File: src/rtl/ws2812_frame_ctrl.sv
// ws2812_frame_ctrl: frame-level controller behind the WS2812 bit decoder.
// It locks onto reset gaps, assembles 24-bit GRB pixels MSB first and writes
// them into the LED pixel buffer over a valid/ready port. It also reports frame
// completion, frame length, overrun and partial-pixel errors.
// Optional feature macro: WS2812_FRAME_STATS_EN (completed-frame counter on
// o_frame_count; tied to 0 when undefined).
module ws2812_frame_ctrl #(
  parameter int MAX_PIXELS = 64,
  parameter int IDX_W      = $clog2(MAX_PIXELS)
) (
  input  logic             i_clk,
  input  logic             i_reset_n,
  input  logic             i_enable,
  input  logic             i_bit_value,
  input  logic             i_bit_valid,
  input  logic             i_treset,
  output logic [23:0]      o_pix_data,
  output logic [IDX_W-1:0] o_pix_addr,
  output logic             o_pix_valid,
  input  logic             i_pix_ready,
  output logic             o_frame_done,
  output logic [IDX_W:0]   o_frame_len,
  output logic             o_overrun,
  output logic             o_err_partial,
  input  logic             i_clear_err,
  output logic [15:0]      o_frame_count
);

  typedef enum logic [1:0] {SYNC, GAP, RECV, FULL} state_t;

  localparam logic [IDX_W:0] LAST_IDX = (IDX_W+1)'(MAX_PIXELS - 1);
  localparam logic [IDX_W:0] IDX_ONE  = (IDX_W+1)'(1);

  state_t         state_q, state_d;
  logic           r_treset_d;
  logic [23:0]    shift_q;
  logic [4:0]     bit_cnt_q;
  logic [IDX_W:0] idx_q;

  logic gap_edge, bit_acc, out_idle;
  logic clr_frame, pix_done, frame_end;
  logic pix_load, shift_en;

  // A reset gap always wins over a coincident bit strobe.
  assign gap_edge = i_treset & ~r_treset_d;
  assign bit_acc  = i_bit_valid & ~i_treset & i_enable;
  assign out_idle = ~o_pix_valid | i_pix_ready;
  assign pix_load = pix_done & out_idle;
  assign shift_en = bit_acc & ((state_q == GAP) | (state_q == RECV));

  // Gap edge detector and state register.
  always_ff @(posedge i_clk or negedge i_reset_n) begin
    if (!i_reset_n) begin
      r_treset_d <= 1'b0;
      state_q    <= SYNC;
    end else begin
      r_treset_d <= i_treset;
      state_q    <= state_d;
    end
  end

  // Next-state logic; entering GAP resets the per-frame bookkeeping.
  always_comb begin
    state_d   = state_q;
    clr_frame = 1'b0;
    pix_done  = 1'b0;
    frame_end = 1'b0;
    if (!i_enable) begin
      state_d = SYNC;
    end else begin
      case (state_q)
        SYNC: if (i_treset) begin
          state_d   = GAP;
          clr_frame = 1'b1;
        end
        GAP: if (bit_acc) state_d = RECV;
        RECV: begin
          if (gap_edge) begin
            frame_end = 1'b1;
            clr_frame = 1'b1;
            state_d   = GAP;
          end else if (bit_acc && bit_cnt_q == 5'd23) begin
            pix_done = 1'b1;
            if (idx_q == LAST_IDX) state_d = FULL;
          end
        end
        FULL: if (gap_edge) begin
          frame_end = 1'b1;
          clr_frame = 1'b1;
          state_d   = GAP;
        end
        default: state_d = SYNC;
      endcase
    end
  end

  // Bit assembly: shift left, count bits, advance LED index per pixel
  // (even for dropped pixels, so later LEDs keep their positions).
  always_ff @(posedge i_clk or negedge i_reset_n) begin
    if (!i_reset_n) begin
      shift_q   <= '0;
      bit_cnt_q <= '0;
      idx_q     <= '0;
    end else if (clr_frame) begin
      shift_q   <= '0;
      bit_cnt_q <= '0;
      idx_q     <= '0;
    end else if (shift_en) begin
      shift_q <= {shift_q[22:0], i_bit_value};
      if (pix_done) begin
        bit_cnt_q <= '0;
        idx_q     <= idx_q + IDX_ONE;
      end else begin
        bit_cnt_q <= bit_cnt_q + 5'd1;
      end
    end
  end

  // Output register: load when idle, hold until handshake, then clear.
  always_ff @(posedge i_clk or negedge i_reset_n) begin
    if (!i_reset_n) begin
      o_pix_valid <= 1'b0;
      o_pix_data  <= '0;
      o_pix_addr  <= '0;
    end else if (pix_load) begin
      o_pix_valid <= 1'b1;
      o_pix_data  <= {shift_q[22:0], i_bit_value};
      o_pix_addr  <= idx_q[IDX_W-1:0];
    end else if (o_pix_valid && i_pix_ready) begin
      o_pix_valid <= 1'b0;
      o_pix_data  <= '0;
      o_pix_addr  <= '0;
    end
  end

  // Frame reporting and sticky errors; a set event beats a same-cycle clear.
  always_ff @(posedge i_clk or negedge i_reset_n) begin
    if (!i_reset_n) begin
      o_frame_done  <= 1'b0;
      o_frame_len   <= '0;
      o_overrun     <= 1'b0;
      o_err_partial <= 1'b0;
    end else begin
      o_frame_done <= frame_end;
      if (frame_end) o_frame_len <= idx_q;
      if (pix_done && !out_idle) o_overrun <= 1'b1;
      else if (i_clear_err)      o_overrun <= 1'b0;
      if (frame_end && bit_cnt_q != 5'd0) o_err_partial <= 1'b1;
      else if (i_clear_err)               o_err_partial <= 1'b0;
    end
  end

`ifdef WS2812_FRAME_STATS_EN
  logic [15:0] frame_cnt_q;

  // Saturating completed-frame counter, aligned with o_frame_done.
  always_ff @(posedge i_clk or negedge i_reset_n) begin
    if (!i_reset_n)                             frame_cnt_q <= '0;
    else if (frame_end && frame_cnt_q != 16'hFFFF) frame_cnt_q <= frame_cnt_q + 16'd1;
  end

  assign o_frame_count = frame_cnt_q;
`else
  assign o_frame_count = 16'h0;
`endif

endmodule

File: config.mk
export PLATFORM = ihp-sg13g2
export DESIGN_NAME = ws2812_frame_ctrl
export DESIGN_NICKNAME = d
export VERILOG_FILES = /design/src/rtl/ws2812_frame_ctrl.sv
export SDC_FILE = /design/constraint.sdc
export NUM_CORES = 1
export LEC_CHECK = 0
export BUFFER_PORTS_ARGS = -buffer_cell sg13g2_buf_1
export CORE_MARGIN = 30
export CORE_UTILIZATION = 50
export DETAILED_ROUTE_END_ITERATION = 12
export GPL_ROUTABILITY_DRIVEN = 0
export PLACE_DENSITY = 0.86
export RECOVER_POWER = 50
export SLEW_MARGIN = 20
export SYNTH_ARGS = -nofsm -noshare
export SYNTH_HDL_FRONTEND = slang
export SYNTH_SLANG_ARGS = --single-unit
File: constraint.sdc
create_clock -name i_clk -period 1.25 [get_ports i_clk]
set_clock_uncertainty 0.1 [all_clocks]
set_input_delay 0.125 -clock i_clk [delete_from_list [all_inputs] [get_ports i_clk]]
set_output_delay 0.125 -clock i_clk [all_outputs]
set_load 0.02 [all_outputs]
File: ihp-sg13g2_excerpts/config.mk
# Excerpt of ihp-sg13g2/config.mk
# A value set with ?= is a default, which the design's own settings replace.
export DONT_USE_CELLS += \
sg13g2_lgcp_1 \
sg13g2_sighold \
sg13g2_slgcp_1 \
sg13g2_dfrbp_2
export MIN_ROUTING_LAYER    ?= Metal2
export MAX_ROUTING_LAYER    ?= Metal5
File: ihp-sg13g2_excerpts/tech.lef
# Excerpt of ihp-sg13g2/lef/sg13g2_tech.lef
LAYER Metal2
  TYPE ROUTING ;
  DIRECTION VERTICAL ;
  PITCH 0.48 ;
  WIDTH 0.20 ;
END Metal2
LAYER Metal3
  TYPE ROUTING ;
  DIRECTION HORIZONTAL ;
  PITCH 0.42 ;
  WIDTH 0.20 ;
END Metal3
LAYER Metal4
  TYPE ROUTING ;
  DIRECTION VERTICAL ;
  PITCH 0.48 ;
  WIDTH 0.20 ;
END Metal4
LAYER Metal5
  TYPE ROUTING ;
  DIRECTION HORIZONTAL ;
  PITCH 0.42 ;
  WIDTH 0.20 ;
END Metal5
# Excerpt of ihp-sg13g2/lef/sg13g2_stdcell.lef
SITE CoreSite
  CLASS CORE ;
  SIZE 0.48 BY 3.78 ;
END CoreSite
File: ihp-sg13g2_excerpts/setRC.tcl
# Excerpt of ihp-sg13g2/setRC.tcl
# Resistance in kohm and capacitance in pF, per um of wire. Final timing uses extracted values instead.
set_layer_rc -layer Metal2 -resistance 2.53519E-03 -capacitance 1.69121E-04
set_layer_rc -layer Metal3 -resistance 1.54329E-03 -capacitance 1.82832E-04
set_layer_rc -layer Metal4 -resistance 6.31424E-04 -capacitance 1.66454E-04
set_layer_rc -layer Metal5 -resistance 6.84051E-04 -capacitance 8.57431E-05
set_wire_rc -signal -resistance 2.07259E-03 -capacitance 1.73072E-04
set_wire_rc -clock -resistance 2.48603E-03 -capacitance 1.44812E-04
File: ihp-sg13g2_excerpts/cells.lib
/* An excerpt, not the whole library; the values are those that the flow read. It holds, for a
   selection of cell families, the type with the most total area after synthesis (run 1). Some cells
   of the worst setup path after synthesis (run 1) are included. Delay tables are given for some
   arcs of that path. Everything else is left out. */
/* ihp-sg13g2/lib/sg13g2_stdcell_typ_1p20V_25C.lib */
library (sg13g2_stdcell_typ_1p20V_25C) {
  delay_model : table_lookup;
  capacitive_load_unit (1,pf);
  leakage_power_unit : "1pW";
  time_unit : "1ns";
  voltage_unit : "1V";
  input_threshold_pct_fall : 50;
  input_threshold_pct_rise : 50;
  nom_temperature : 25;
  nom_voltage : 1.2;
  output_threshold_pct_fall : 50;
  output_threshold_pct_rise : 50;
  slew_lower_threshold_pct_fall : 20;
  slew_lower_threshold_pct_rise : 20;
  slew_upper_threshold_pct_fall : 80;
  slew_upper_threshold_pct_rise : 80;
  operating_conditions (sg13g2_stdcell_typ_1p20V_25C) {
    process : 1;
    temperature : 25;
    voltage : 1.2;
  }
  lu_table_template (TIMING_DELAY_7x7ds1) {
    variable_1 : input_net_transition;
    variable_2 : total_output_net_capacitance;
  }
  cell (sg13g2_a21oi_1) {
    area : 9.072;
    cell_leakage_power : 114.477;
    pin (Y) {
      direction : "output";
      function : "!((A1*A2)+B1)";
    }
    pin (A1) {
      direction : "input";
      capacitance : 0.00301392;
      rise_capacitance : 0.00298592;
      fall_capacitance : 0.00304192;
    }
    pin (A2) {
      direction : "input";
      capacitance : 0.00304949;
      rise_capacitance : 0.00309582;
      fall_capacitance : 0.00300316;
    }
    pin (B1) {
      direction : "input";
      capacitance : 0.00287829;
      rise_capacitance : 0.0029488;
      fall_capacitance : 0.00280779;
    }
  }
  cell (sg13g2_buf_1) {
    area : 7.2576;
    cell_leakage_power : 110.317;
    pin (X) {
      direction : "output";
      function : "A";
    }
    pin (A) {
      direction : "input";
      capacitance : 0.00226339;
      rise_capacitance : 0.00229273;
      fall_capacitance : 0.00223405;
    }
  }
  cell (sg13g2_buf_4) {
    area : 14.5152;
    pin (X) {
      direction : "output";
      function : "A";
      timing () {
        related_pin : "A";
        timing_sense : positive_unate;
        timing_type : combinational;
        cell_fall (TIMING_DELAY_7x7ds1) {
          index_1 ("0.0186, 0.0966, 0.174, 0.3294, 0.6408, 1.263, 2.5074");
          index_2 ("0.001, 0.0936, 0.156, 0.2592, 0.432, 0.72, 1.2");
          values ( \
            "0.0624446, 0.126646, 0.162059, 0.219971, 0.3164, 0.47678, 0.744084", \
            "0.0998451, 0.165055, 0.200625, 0.258456, 0.354944, 0.515315, 0.782426", \
            "0.124525, 0.191821, 0.227359, 0.285247, 0.381483, 0.541902, 0.809068", \
            "0.159644, 0.231784, 0.267445, 0.325087, 0.421314, 0.581694, 0.848629", \
            "0.206049, 0.287523, 0.324136, 0.381138, 0.476863, 0.636349, 0.903047", \
            "0.260422, 0.356317, 0.393672, 0.451581, 0.546171, 0.704788, 0.970741", \
            "0.316414, 0.433542, 0.476436, 0.536923, 0.632485, 0.792146, 1.05667" \
          );
        }
      }
    }
    pin (A) {
      direction : "input";
      capacitance : 0.00370215;
      rise_capacitance : 0.0038592;
      fall_capacitance : 0.00354511;
    }
  }
  cell (sg13g2_dfrbpq_1) {
    area : 48.9888;
    cell_leakage_power : 510.516;
    pin (Q) {
      direction : "output";
      function : "IQ";
    }
    pin (CLK) {
      direction : "input";
      capacitance : 0.00276968;
      rise_capacitance : 0.00296935;
      fall_capacitance : 0.00253673;
    }
    pin (D) {
      direction : "input";
      capacitance : 0.00141962;
      rise_capacitance : 0.00140953;
      fall_capacitance : 0.00142972;
    }
    pin (RESET_B) {
      direction : "input";
      capacitance : 0.00508666;
      rise_capacitance : 0.00509659;
      fall_capacitance : 0.00507838;
    }
    ff (IQ,IQN) {
      clear : "RESET_B'";
      clocked_on : "CLK";
      next_state : "D";
    }
  }
  cell (sg13g2_nand3_1) {
    area : 9.072;
    cell_leakage_power : 87.1848;
    pin (Y) {
      direction : "output";
      function : "!(A*B*C)";
    }
    pin (A) {
      direction : "input";
      capacitance : 0.00287977;
      rise_capacitance : 0.00291574;
      fall_capacitance : 0.0028438;
    }
    pin (B) {
      direction : "input";
      capacitance : 0.00300949;
      rise_capacitance : 0.00311491;
      fall_capacitance : 0.00290407;
    }
    pin (C) {
      direction : "input";
      capacitance : 0.00297917;
      rise_capacitance : 0.00310025;
      fall_capacitance : 0.00285809;
    }
  }
  cell (sg13g2_o21ai_1) {
    area : 9.072;
    cell_leakage_power : 126.64;
    pin (Y) {
      direction : "output";
      function : "!((A1+A2)*B1)";
      timing () {
        related_pin : "A2";
        timing_sense : negative_unate;
        timing_type : combinational;
        cell_rise (TIMING_DELAY_7x7ds1) {
          index_1 ("0.0186, 0.0966, 0.174, 0.3294, 0.6408, 1.263, 2.5074");
          index_2 ("0.001, 0.0234, 0.039, 0.0648, 0.108, 0.18, 0.3");
          values ( \
            "0.0584838, 0.216364, 0.323736, 0.501108, 0.797254, 1.29094, 2.11355", \
            "0.0878974, 0.251992, 0.359716, 0.537206, 0.834034, 1.32767, 2.1505", \
            "0.108542, 0.286795, 0.394957, 0.572486, 0.869307, 1.3633, 2.186", \
            "0.138326, 0.351492, 0.466028, 0.646014, 0.942668, 1.43697, 2.25916", \
            "0.182284, 0.454787, 0.590403, 0.787454, 1.09313, 1.58775, 2.4096", \
            "0.246029, 0.602823, 0.773941, 1.01491, 1.36082, 1.8818, 2.7062", \
            "0.341258, 0.812032, 1.03885, 1.34698, 1.78162, 2.39048, 3.28783" \
          );
        }
      }
    }
    pin (A1) {
      direction : "input";
      capacitance : 0.00337155;
      rise_capacitance : 0.00346418;
      fall_capacitance : 0.00327892;
    }
    pin (A2) {
      direction : "input";
      capacitance : 0.0033406;
      rise_capacitance : 0.00352754;
      fall_capacitance : 0.00315366;
    }
    pin (B1) {
      direction : "input";
      capacitance : 0.00320963;
      rise_capacitance : 0.00329962;
      fall_capacitance : 0.00311964;
    }
  }
}
# Word level (Yosys, flattened, before mapping)
# Index checks and enable logic that the tools add are counted.
[word_totals]
reg_bits = 79
in_bits = 8
out_inout_bits = 57
wordCells = 84
[op_classes]
n_addsub = 2
eq_ne = 10
n_mux = 35
bitwise = 10
n_reduce_logical = 15
[op_table]
columns = ["cell", "n"]
rows = [
  ["$mux W24", 2],
  ["$mux W23", 2],
  ["$mux W7", 3],
  ["$mux W5", 3],
  ["$mux W1", 14],
  ["$mux W2", 7],
  ["$mux W6", 2],
  ["$reduce_bool A2 Y1", 5],
  ["$ne A3 B3 Y1 const B", 3],
  ["$ne A4 B3 Y1 const B", 2],
  ["$pmux W2 S4", 1],
  ["$add A7 B1 Y7 const B", 1],
  ["$eq A7 B6 Y1 const B", 1],
  ["$add A5 B1 Y5 const B", 1],
  ["$and A1 B1 Y1", 5],
  ["$eq A5 B5 Y1 const B", 1],
  ["$reduce_and A5 Y1", 1],
  ["$reduce_bool A5 Y1", 1],
  ["$eq A2 B2 Y1 const B", 2],
  ["$logic_and A1 B1 Y1", 4],
  ["$not A1 Y1", 3],
  ["$eq A2 B1 Y1 const B", 1],
  ["$logic_not A2 Y1", 1],
  ["$or A1 B1 Y1", 2],
  ["other kinds (4)", 4],
]

# Depth between registers and ports, before layout
# Gate-level depths: netlist (run 1).
[depth]
word_depth = 11
ltp_mapped = 8
ltp_nobuf = 4

# Worst setup path before layout (run 1)
# No wires, ideal clock.
[synth_path]
path_type = "register to register"
from = "register bit_cnt_q[0]"
to = "register o_pix_addr[0]"
t_arrival_ns = 1.152
slack_ns = -0.123
stages_incl_launch_ff = 7
period_less_slack_ns = 1.373
path_cell_list = "dfrbpq_1 nand3_1 or4_1 buf_4 o21ai_1 buf_8 o21ai_1"
[synth_between]
elab_chain_cells = 8
elab_cells_between_ends = 9
[synth_rtl]
columns = ["item", "line", "source"]
rows = [
  ["start, declared", "37", "logic [4:0] bit_cnt_q;"],
  ["start signal, assigned", "114", "bit_cnt_q <= bit_cnt_q + 5'd1;"],
  ["$eq A5 B5 Y1 (*)", "82", "end else if (bit_acc && bit_cnt_q == 5'd23) begin"],
  ["$logic_and A1 B1 Y1 (*)", "82", ""],
  ["$mux W1 (*)", "82", ""],
  ["$mux W1 (*)", "78", "if (gap_edge) begin"],
  ["$mux W1 (*)", "71", "case (state_q)"],
  ["$mux W1 (*)", "68", "if (!i_enable) begin"],
  ["$and A1 B1 Y1 (*)", "48", "assign pix_load = pix_done & out_idle;"],
  ["$mux W6 / $reduce_bool A2 Y1 (equally long branches)", "--", ""],
  ["end signal, assigned", "128", "o_pix_addr <= idx_q[IDX_W-1:0];"],
  ["end, declared", "18", "output logic [IDX_W-1:0] o_pix_addr,"],
]
# Mark *: on every way between the ends. The rest lies on a longest branch, timed or not.
# A chain may end at the register's enable or synchronous reset.

# Worst setup path in the final report (run 1)
[layout_path]
from = "register state_q[0]"
to = "register o_pix_data[2]"
[layout_between]
elab_chain_cells = 5
elab_cells_between_ends = 6
[layout_rtl]
columns = ["item", "line", "source"]
rows = [
  ["start, declared", "34", "state_t state_q, state_d;"],
  ["start signal, assigned", "58", "state_q <= state_d;"],
  ["$eq A2 B2 Y1 (*)", "71", ""],
  ["$mux W1 (*)", "71", ""],
  ["$mux W1 (*)", "68", ""],
  ["$and A1 B1 Y1 (*)", "48", ""],
  ["$mux W24 / $reduce_bool A2 Y1 (equally long branches)", "--", ""],
  ["end signal, assigned", "127", "o_pix_data <= {shift_q[22:0], i_bit_value};"],
  ["end, declared", "17", "output logic [23:0] o_pix_data,"],
]
# Marks and branches as above.

# The excerpt's cells in the synthesized netlist (run 1)
[synth_cells_by_type]
columns = ["lib_cell", "n", "total_area_um2"]
rows = [
  ["dfrbpq_1", 79, 3870.1],
  ["o21ai_1", 45, 408.2],
  ["nand3_1", 39, 353.8],
  ["a21oi_1", 27, 244.9],
  ["buf_1", 33, 239.5],
  ["buf_4", 1, 14.5],
  ["other types (23)", 148, 1340.8],
  ["total", 372, 6472.0],
]

# Cell delays on the worst setup path before layout (run 1)
# No wires, ideal clock.
[synth_launch]
path_type = "register to register"
launch_clk_at_ns = 0.0000
[synth_arcs]
columns = ["lib_cell", "arc", "edge_in_out", "input_slew_ns", "load_cap_pF", "arc_delay_ns", "t_out_ns"]
rows = [
  ["dfrbpq_1", "CLK->Q", "rise->rise", 0.0000, 0.0179, 0.1964, 0.1964],
  ["nand3_1", "A->Y", "rise->fall", 0.0820, 0.0201, 0.1885, 0.3850],
  ["or4_1", "C->X", "fall->fall", 0.1882, 0.0036, 0.2264, 0.6114],
  ["buf_4", "A->X", "fall->fall", 0.0457, 0.0233, 0.0910, 0.7024],
  ["o21ai_1", "A2->Y", "fall->rise", 0.0334, 0.0261, 0.2419, 0.9443],
  ["buf_8", "A->X", "rise->rise", 0.2882, 0.0353, 0.1590, 1.1033],
  ["o21ai_1", "A2->Y", "rise->fall", 0.0428, 0.0014, 0.0484, 1.1517],
]
[synth_capture]
t_arrival_ns = 1.1517
required_ns = 1.0283
slack_ns = -0.1234

==> results.py, run 1 <==
metrics = {
    "grt": {
        "grt_max_degree": 17,
        "antenna_found_initial": 0,
        "grt_pass1_vias": 2938,
        "grt_pass1_wl_um": 19400,
        "grt_overflow_total": 0,
        "grtUsageTotal_pct": 5.60,
    },
    "sta": {
        "fin_ws_ns": 0.0299,
        "setup_viol": 0,
        "finalCriticalPeriod_ns": 1.22,
        "slew_viol_final": 0,
        "fin_crit_sh_pct": 97.6,
        "whs_ns": 0.0950,
        "fin_setup_tns_ns": 0,
        "drv_fanout": 1,
        "rsz0062_at_grt": "yes",
        "worst_pin_slew_ns": 0.220,
        "slew-limit-headroom_pct": 91.2,
        "max_freq_ghz": 0.820,
        "final_hold_viol_count": 0,
    },
    "routing": {
        "viasPerCell": 5.68,
        "drt_iter0_drc": 136,
        "vias": 2887,
        "drt_wl_total_um": 12500,
        "post-route-drc-count": 0,
        "routedWlPerCell_um": 24.7,
        "ant_nets": 0,
        "drt_pre_antenna_iters": 4,
    },
    "pwr": {
        "power.total_mw": 5.56,
        "p_leak_nw": 355,
        "ir_drop_mv": 8.48,
        "p_per_area_nw_per_um2": 700,
    },
    "cts": {
        "clock_sinks": 79,
        "root_buffer": "buf_4",
        "cts_tree": "built",
        "clock_latency_ns": 0.34,
        "cts_made_buffers": 17,
        "cts_max_level": 4,
        "clk_path_buf_depth": 2,
        "clk_pin_slew_worst_paths_ns": 0.04,
    },
    "floorplan": {
        "die_x_um": 174,
        "io_pins": 65,
        "initial_utilization_pct": 50.4,
        "rows": 30,
        "die_area_um2": 30200,
        "die_y_um": 174,
        "tap_cells": 0,
        "core_um2": 12800,
    },
    "critical_path": {
        "start_kind": "register",
        "worstRegToRegCells": 6,
        "reg2reg_slack_ns": 0.03,
        "crit_type": "register to register",
        "cp.required_ns": 1.37,
        "critPathMaxFanout": 7,
        "cp.arrival_ns": 1.34,
        "end_kind": "register",
    },
    "finish": {
        "drive_gt1_share_pct": 11.2,
        "syn_to_final_growth_pct": 22.7,
        "fin_nets": 504,
        "diodes": 0,
        "post-route-util_pct": 61.8,
    },
    "synthesis": {
        "syn_inst": 372,
        "ys_warn_count": 1,
        "synth-simple-area-share_pct": 16.9,
        "synth_mux_area_share_pct": 2.80,
        "synth_comb_area_leader": "simple AND/OR/NAND/NOR gates",
        "synth-main-ff-cell": "dfrbpq_1",
        "ys_types": 29,
        "yosysSeqAreaShare_pct": 59.8,
        "ys_seq_elements": 79,
        "avgSynthCellArea_um2": 17.4,
        "synth_compound_area_share_pct": 10.5,
        "synth_xor_area_share_pct": 0.897,
        "netlist_area_um2": 6470,
    },
    "hold_path": {
        "whs_path_depth": 5,
        "min_path_type": "primary input to register",
    },
    "place": {
        "io_buffers": 48,
        "pre_cts_ws_ns": -0.0677,
        "dp_hpwl_um": 9620,
    },
    "status": {
        "status": "complete, but fails checks",
        "violations": "fanout limit",
    },
    "run": {
        "max-cap-violations": 0,
    },
}
==> routing by layer <==
metal | wire (um) | share of wire (%) | global-route usage [%] | vias to the layer above
Metal1 | - | - | - | 1521
Metal2 | 6670 | 53 | 14.3 | 1303
Metal3 | 5530 | 44 | 8.67 | 63
Metal4 | 334 | 2.7 | 0.0583 | 0
Metal5 | 0 | 0 | 0 | -
==> per-stage QoR <==
stage          instance area [um^2]  cells
6_report                       7940    508
5_1_grt                        7940    508
4_1_cts                        7850    501
3_5_place_dp                   7260    463
3_3_place_gp                   7260    463
2_1_floorplan                  6590    387
==> sequential cells by signal, indices dropped and copies added (netlist names) <==
register	count
o_pix_valid	1
bit_cnt_q	5
o_pix_data	24
shift_q	23
r_treset_d	1
o_frame_done	1
o_err_partial	1
o_overrun	1
idx_q	7
state_q	2
o_frame_len	7
o_pix_addr	6
==> report_power, final <==
group	internal (mW)	switching, mW
sequential	3.46	0.0343
clock	1.08	0.669
combinational	0.111	0.202
==> logic make-up (layout without fill, tap and decap cells) <==
group,count (synthesis),count (layout)
simple gates,124,124
buf+inv,80,201
flops,79,79
compound gates,74,74
mux,10,10
xor+xnor,4,4
other cells,1,16
==> layout by cell type, fill, tap and decap left out, types with 3 or more instances in the layout <==
cell type      instances
dlygate4sd3_1          6
buf_1                107
dfrbpq_1              74
nor2_1                 7
a21oi_1               27
buf_8                 25
dfrbpq_2               5
nor4_1                 3
o21ai_1               45
xnor2_1                4
nand2_1               47
inv_1                 42
mux2_1                10
buf_4                  8
nand3b_1               5
nand2b_1               5
nand3_1               39
nor3_1                 3
tielo                 16
buf_2                 13
==> synth_stat cells, types with 4 or more instances <==
master / instances / share of area [%]
a21oi_1: 27 / 3.8
buf_1: 33 / 3.7
buf_8: 4 / 1.5
dfrbpq_1: 79 / 60
inv_1: 41 / 3.4
mux2_1: 10 / 2.8
nand2_1: 47 / 5.3
nand2b_1: 5 / 0.70
nand3_1: 39 / 5.5
nand3b_1: 5 / 0.98
nor2_1: 8 / 0.90
o21ai_1: 45 / 6.3
xnor2_1: 4 / 0.90
==> cell type report <==
type                    instances  area (um^2)
tie cells                      16          116
clock inverters                 1         5.44
inverters                      41          223
multi-input cells             212         2020
flip-flops and latches         79         3880
clock buffers                  30          486
fillers                       647         4900
repair buffers                129         1210
==> worst max-delay path, stage by stage, from the launching register on <==
cell      delay, ns
dfrbpq_2       0.19
nand3b_1       0.12
or4_1          0.23
o21ai_1        0.14
buf_4          0.16
buf_2          0.10
o21ai_1        0.06
==> path summary, 6_finish.rpt <==
path,startpoint,end
worst max register to register,state_q[0]$_DFFE_PN0P_,o_pix_data[2]$_DFFE_PN0P_
min in group asynchronous,i_reset_n,o_pix_data[5]$_DFFE_PN0P_
worst max-delay path,state_q[0]$_DFFE_PN0P_,o_pix_data[2]$_DFFE_PN0P_
worst min-delay path,i_pix_ready,o_pix_data[5]$_DFFE_PN0P_
max in group asynchronous,i_reset_n,o_pix_addr[0]$_DFFE_PN0P_
worst min register to register,o_pix_data[10]$_DFFE_PN0P_,o_pix_data[10]$_DFFE_PN0P_
==> timing repair <==
action,in CTS,in global routing
endpoints found under the setup margin,3,51
gates resized for setup,1,11
hold endpoints to repair,7,2
hold buffers,5,1
pin swaps,0,8
cloned,0,0
setup buffers,2,7
Power figures use the tool's default switching activity.
==> run 2, diff against run 1 <==
--- a/config.mk
+++ b/config.mk
@@ -7,10 +7,10 @@
 export LEC_CHECK = 0
 export BUFFER_PORTS_ARGS = -buffer_cell sg13g2_buf_1
 export CORE_MARGIN = 30
-export CORE_UTILIZATION = 50
+export CORE_UTILIZATION = 32
 export DETAILED_ROUTE_END_ITERATION = 12
 export GPL_ROUTABILITY_DRIVEN = 0
-export PLACE_DENSITY = 0.86
+export PLACE_DENSITY = 0.62
 export RECOVER_POWER = 50
 export SLEW_MARGIN = 20
 export SYNTH_ARGS = -nofsm -noshare
==> results.py, run 2 (synthesis results as in run 1) <==
metrics = {
    "sta": {
        "whs_ns": 0.0429,
        "fin_ws_ns": -0.0277,
        "setup_viol": 22,
        "slew-limit-headroom_pct": 90.6,
        "rsz0062_at_grt": "yes",
        "max_freq_ghz": 0.783,
        "final_hold_viol_count": 0,
        "finalCriticalPeriod_ns": 1.28,
        "slew_viol_final": 0,
        "fin_crit_sh_pct": 102,
        "worst_pin_slew_ns": 0.237,
        "drv_fanout": 1,
    },
    "critical_path": {
        "start_kind": "register",
        "reg2reg_slack_ns": -0.03,
        "crit_type": "register to register",
        "path_cells": "nand3_1, or4_1, o21ai_1, buf_4, buf_1, o21ai_1",
        "worstRegToRegCells": 6,
        "r2r-start": "bit_cnt_q[0]$_DFFE_PN0P_",
        "end_kind": "register",
        "r2r-end": "o_pix_data[2]$_DFFE_PN0P_",
        "cp.arrival_ns": 1.35,
        "slowest_delay_ns": 0.26,
        "cp_common_cell": "o21ai_1",
        "critPathMaxFanout": 7,
        "cp_slowest_cell": "or4_1",
        "cp.required_ns": 1.32,
    },
    "hold_path": {
        "whs_path_depth": 6,
        "hold_end": "state_q[1]$_DFFE_PN0P_",
        "worstHoldStart": "i_bit_valid",
        "min_path_type": "primary input to register",
    },
    "cts": {
        "clk_pin_slew_worst_paths_ns": 0.03,
        "clock_latency_ns": 0.29,
        "clk_path_buf_depth": 2,
        "cts_made_buffers": 17,
        "cts_max_level": 4,
        "root_buffer": "buf_8",
        "cts_tree": "built",
        "clock_sinks": 79,
    },
    "place": {
        "dp.cells": 461,
        "dp_hpwl_um": 9670,
        "io_buffers": 48,
    },
    "grt": {
        "grt_max_degree": 17,
        "antenna_found_initial": 0,
        "grtUsageTotal_pct": 4.14,
        "grt_pass1_wl_um": 19200,
        "grt_overflow_total": 0,
        "grt_pass1_vias": 2910,
    },
    "routing": {
        "drt_pre_antenna_iters": 4,
        "drt_iter0_drc": 87,
        "post-route-drc-count": 0,
        "drt_wl_total_um": 12400,
        "wl_metal4_um": 233,
        "ant_nets": 0,
        "viasPerCell": 5.57,
        "metal3_wirelength_um": 5450,
        "routedWlPerCell_um": 24.6,
        "vias": 2820,
        "highest_layer": "Metal4",
        "wl_metal2_um": 6760,
    },
    "floorplan": {
        "tap_cells": 0,
        "die_y_um": 202,
        "die_area_um2": 40900,
        "die_x_um": 202,
        "initial_utilization_pct": 32.7,
        "io_pins": 65,
        "core_um2": 19800,
        "rows": 37,
    },
    "finish": {
        "fin_nets": 501,
        "syn_to_final_growth_pct": 27.5,
        "num-fill-cells": 1249,
        "instances_no_fill": 506,
        "mostFrequentLayoutCells": "114 x buf_1, 75 x dfrbpq_1, 47 x nand2_1, 45 x o21ai_1, 42 x inv_1",
        "final_common_cell": "buf_1",
        "multi_input_area_um2": 2070,
        "reg_top3": "o_pix_data x24, shift_q x23",
        "seq_area_um2": 3880,
        "drive_gt1_share_pct": 11.1,
        "regMostFlops": "o_pix_data",
        "largest_register_ffs": 24,
        "diodes": 0,
    },
    "pwr": {
        "ir_drop_mv": 12.4,
        "combinationalPowerShare_pct": 4.6,
        "pwr-share-seq_pct": 52.4,
        "swShare_pct": 15.9,
        "p_per_area_nw_per_um2": 808,
        "p_sw_mw": 1.06,
        "p_clk_share_pct": 43.0,
        "p_leak_nw": 765,
        "p_int_mw": 5.61,
    },
    "status": {
        "violations": "fanout limit, setup timing",
        "status": "complete, but fails checks",
    },
    "run": {
        "max-cap-violations": 0,
    },
}
[run 2: what timing repair did]
action	4_1_cts	5_1_grt
pin swaps	5	8
resized for setup	8	11
hold buffers	4	0
setup buffers	4	6
hold endpoints to repair	6	0
setup endpoints to repair	24	66
[run 2: final cells by class]
cell class	instances	share of cell area (%)
Clock inverter	1	0.0660
Clock buffer	31	10.3
Inverter	41	2.71
Sequential cell	79	47.0
Timing Repair Buffer	126	13.4
Tie cell	16	1.41
Multi-Input combinational cell	212	25.1
[run 2: worst max path at each step]
stage | start | end | slack [ns] | cells past startpoint
after detailed placement | i_treset | o_pix_data[18]$_DFFE_PN0P_ | -0.1 | 7
after floorplan | bit_cnt_q[2]$_DFFE_PN0P_ | o_pix_addr[0]$_DFFE_PN0P_ | -0.11 | 6
after CTS | state_q[0]$_DFFE_PN0P_ | o_pix_data[2]$_DFFE_PN0P_ | -0.02 | 6
after global placement | i_treset | o_pix_data[19]$_DFFE_PN0P_ | -0.12 | 7
after global routing | bit_cnt_q[0]$_DFFE_PN0P_ | o_pix_data[10]$_DFFE_PN0P_ | -0.11 | 6
final | bit_cnt_q[0]$_DFFE_PN0P_ | o_pix_data[2]$_DFFE_PN0P_ | -0.03 | 6
[run 2: power by group through the flow]
stage	clock network, mW	registers (mW)	logic, mW
CTS	2.92	3.49	0.330
floorplan	0	3.57	0.120
global placement	0	3.52	0.314
global route	3.02	3.50	0.346
finish	2.87	3.49	0.309
detailed placement	0	3.52	0.318
[run 2: per-layer routing]
metal	vias up	track usage (%)
Metal5	-	0
Metal4	0	0
Metal3	35	6.55
Metal1	1525	-
Metal2	1260	10.4
[run 2: worst max-delay path: cells and delay by family, from the launching register on]
family | cells | cell delay [ns]
flip-flops | 1 | 0.19
buffers and inverters | 2 | 0.26
AO/OA/AOI/OAI | 2 | 0.22
AND/OR/NAND/NOR | 2 | 0.39
[run 2: stage by stage]
step                setup TNS, ns  worst slack [ns]  cell area [um^2]  power [mW]  utilization, %
detailed placement          -2.25           -0.0992              7280        3.84            36.8
floorplan                   -3.17            -0.106              6590        3.69               -
global placement            -2.40            -0.120              7280        3.84            36.8
global route                -2.30            -0.109              8250        6.87            41.7
finish                     -0.307           -0.0277              8250        6.67            41.7
CTS                        -0.202           -0.0194              8260        6.74            41.7
==> run 3, diff against run 2 <==
--- a/config.mk
+++ b/config.mk
@@ -6,7 +6,6 @@
 export NUM_CORES = 1
 export LEC_CHECK = 0
 export BUFFER_PORTS_ARGS = -buffer_cell sg13g2_buf_1
-export CORE_MARGIN = 30
 export CORE_UTILIZATION = 32
 export DETAILED_ROUTE_END_ITERATION = 12
 export GPL_ROUTABILITY_DRIVEN = 0
==> constraint.sdc (replaced) <==
create_clock -name i_clk -period 1.25 [get_ports i_clk]
set_clock_uncertainty 0.1 [all_clocks]
set_input_delay 0 -clock i_clk [delete_from_list [all_inputs] [get_ports i_clk]]
set_output_delay 0 -clock i_clk [all_outputs]
set_load 0.02 [all_outputs]
==> results.py, run 3 (synthesis results as in run 1) <==
metrics = {
    "finish": {
        "syn_to_final_growth_pct": 28.7,
        "instances_no_fill": 508,
        "reg_top3": "o_pix_data x24, shift_q x23",
        "drive_gt1_share_pct": 11.0,
        "regMostFlops": "o_pix_data",
        "diodes": 0,
        "largest_register_ffs": 24,
        "final_common_cell": "buf_1",
        "mostFrequentLayoutCells": "102 x buf_1, 76 x dfrbpq_1, 47 x nand2_1, 45 x o21ai_1, 42 x inv_1",
        "fin_nets": 503,
    },
    "grt": {
        "grtUsageTotal_pct": 5.20,
        "metal2_usage_pct": 13.1,
        "use_metal4_pct": 0,
        "busiest_layer": "Metal2",
        "gr-usage-metal3_pct": 8.25,
        "grt_overflow_total": 0,
        "grt_pass1_vias": 2909,
        "grt_pass1_wl_um": 18500,
        "antenna_found_initial": 0,
        "grt_max_degree": 17,
    },
    "routing": {
        "wl_metal2_um": 6490,
        "drt_iter0_drc": 169,
        "ant_nets": 0,
        "viasPerCell": 5.52,
        "drt_pre_antenna_iters": 4,
        "drt_wl_total_um": 11700,
        "vias": 2803,
        "metal3_wirelength_um": 5140,
        "routedWlPerCell_um": 23.0,
        "wl_metal4_um": 71,
        "post-route-drc-count": 0,
    },
    "sta": {
        "finalCriticalPeriod_ns": 1.23,
        "drv_fanout": 1,
        "slew-limit-headroom_pct": 88.8,
        "final_hold_viol_count": 0,
        "fin_crit_sh_pct": 98.2,
        "max_freq_ghz": 0.814,
        "rsz0062_at_grt": "yes",
        "setup_viol": 0,
        "worst_pin_slew_ns": 0.281,
        "slew_viol_final": 0,
    },
    "pwr": {
        "ir_drop_mv": 20.0,
        "p_per_area_nw_per_um2": 801,
        "p_leak_nw": 768,
        "power.total_mw": 6.67,
    },
    "critical_path": {
        "r2r-start": "state_q[1]$_DFFE_PN0P_",
        "start_kind": "register",
        "end_kind": "register",
        "critPathMaxFanout": 8,
        "reg2reg_slack_ns": 0.02,
        "cp.arrival_ns": 1.30,
        "r2r-end": "o_pix_data[19]$_DFFE_PN0P_",
        "cp.required_ns": 1.32,
        "worstRegToRegCells": 6,
        "crit_type": "register to register",
    },
    "cts": {
        "clock_latency_ns": 0.30,
        "root_buffer": "buf_8",
        "cts_max_level": 4,
        "clock_sinks": 79,
        "clk_path_buf_depth": 2,
        "cts_tree": "built",
        "clk_pin_slew_worst_paths_ns": 0.03,
        "cts_made_buffers": 17,
    },
    "floorplan": {
        "tap_cells": 0,
        "io_pins": 65,
        "die_x_um": 177,
        "rows": 37,
        "initial_utilization_pct": 32.7,
        "die_area_um2": 31400,
        "die_y_um": 177,
        "core_um2": 19800,
    },
    "hold_path": {
        "hold_end": "bit_cnt_q[1]$_DFFE_PN0P_",
        "min_path_type": "primary input to register",
        "whs_path_depth": 6,
        "worstHoldStart": "i_enable",
    },
    "place": {
        "io_buffers": 48,
        "dp.cells": 454,
        "dp_hpwl_um": 8680,
    },
    "status": {
        "violations": "fanout limit",
        "status": "complete, but fails checks",
    },
    "run": {
        "max-cap-violations": 0,
    },
}
[run 3: cell types whose count changed in the layout (fill, tap and decap cells not counted), moves of 2 or more]
| cell | delta |
|---|---|
| or2_2 | -2 |
| dlygate4sd3_1 | +4 |
| nor4_1 | +3 |
| nor4_2 | -3 |
| buf_2 | +6 |
| or2_1 | +2 |
| buf_1 | -12 |
| buf_8 | +2 |
| nor3_2 | -2 |
| nor3_1 | +2 |
[run 3: critical path, cell delays in order, from the launching register on]
cell      delay [ns]
dfrbpq_2        0.20
nand3b_1        0.12
or4_1           0.25
o21ai_1         0.17
buf_8           0.14
buf_16          0.08
o21ai_1         0.06
[run 3: layer usage]
metal / vias up / share of wire [%]
Metal3: 20 / 44
Metal4: 0 / 0.61
Metal2: 1255 / 55
Metal1: 1528 / -
Metal5: - / 0
[run 3: metrics by stage]
step	setup TNS [ns]	hold WS (ns)	util (%)	area [um^2]	setup WS, ns
floorplan	-3.17	-0.0678	-	6590	-0.106
global placement	0	0.0924	36.0	7130	0.0136
detailed placement	-0.00337	0.0948	36.0	7130	-0.00337
CTS	0	0.0508	41.2	8170	0.00476
global route	-0.815	0.0950	42.1	8330	-0.0530
finish	0	0.0479	42.1	8330	0.0222
[run 3: power breakdown]
| group | switching [mW] | internal, mW |
|---|---|---|
| combinational | 0.196 | 0.114 |
| sequential | 0.0287 | 3.46 |
| clock | 0.827 | 2.04 |
| total | 1.05 | 5.62 |
[run 3: worst max path at each step]
| stage | from | end | slack [ns] | cells past startpoint |
|---|---|---|---|---|
| 2_1_floorplan | bit_cnt_q[2]$_DFFE_PN0P_ | o_pix_addr[0]$_DFFE_PN0P_ | -0.11 | 6 |
| 3_3_place_gp | state_q[0]$_DFFE_PN0P_ | shift_q[18]$_DFFE_PN0P_ | 0.01 | 6 |
| 3_5_place_dp | state_q[0]$_DFFE_PN0P_ | shift_q[17]$_DFFE_PN0P_ | -0.003 | 6 |
| 4_1_cts | state_q[1]$_DFFE_PN0P_ | o_pix_data[10]$_DFFE_PN0P_ | 0.005 | 6 |
| 5_1_grt | state_q[1]$_DFFE_PN0P_ | o_pix_data[10]$_DFFE_PN0P_ | -0.05 | 7 |
| 6_report | state_q[1]$_DFFE_PN0P_ | o_pix_data[19]$_DFFE_PN0P_ | 0.02 | 6 |
[run 3: layout make-up]
class | instances | area, um^2
repair buffers | 128 | 1240
multi-input cells | 212 | 2010
clock buffers | 31 | 851
flip-flops and latches | 79 | 3880
inverters | 41 | 223
fillers | 1220 | 11500
tie cells | 16 | 116
clock inverters | 1 | 5.44
[run 3: what timing repair did]
| action | 4_1_cts | 5_1_grt |
|---|---|---|
| setup buffers | 6 | 8 |
| endpoints found under the hold margin | 12 | 0 |
| pin swaps | 2 | 10 |
| gates resized for setup | 2 | 16 |
| setup endpoints to repair | 25 | 63 |
| hold buffers | 8 | 0 |
| cloned | 0 | 0 |
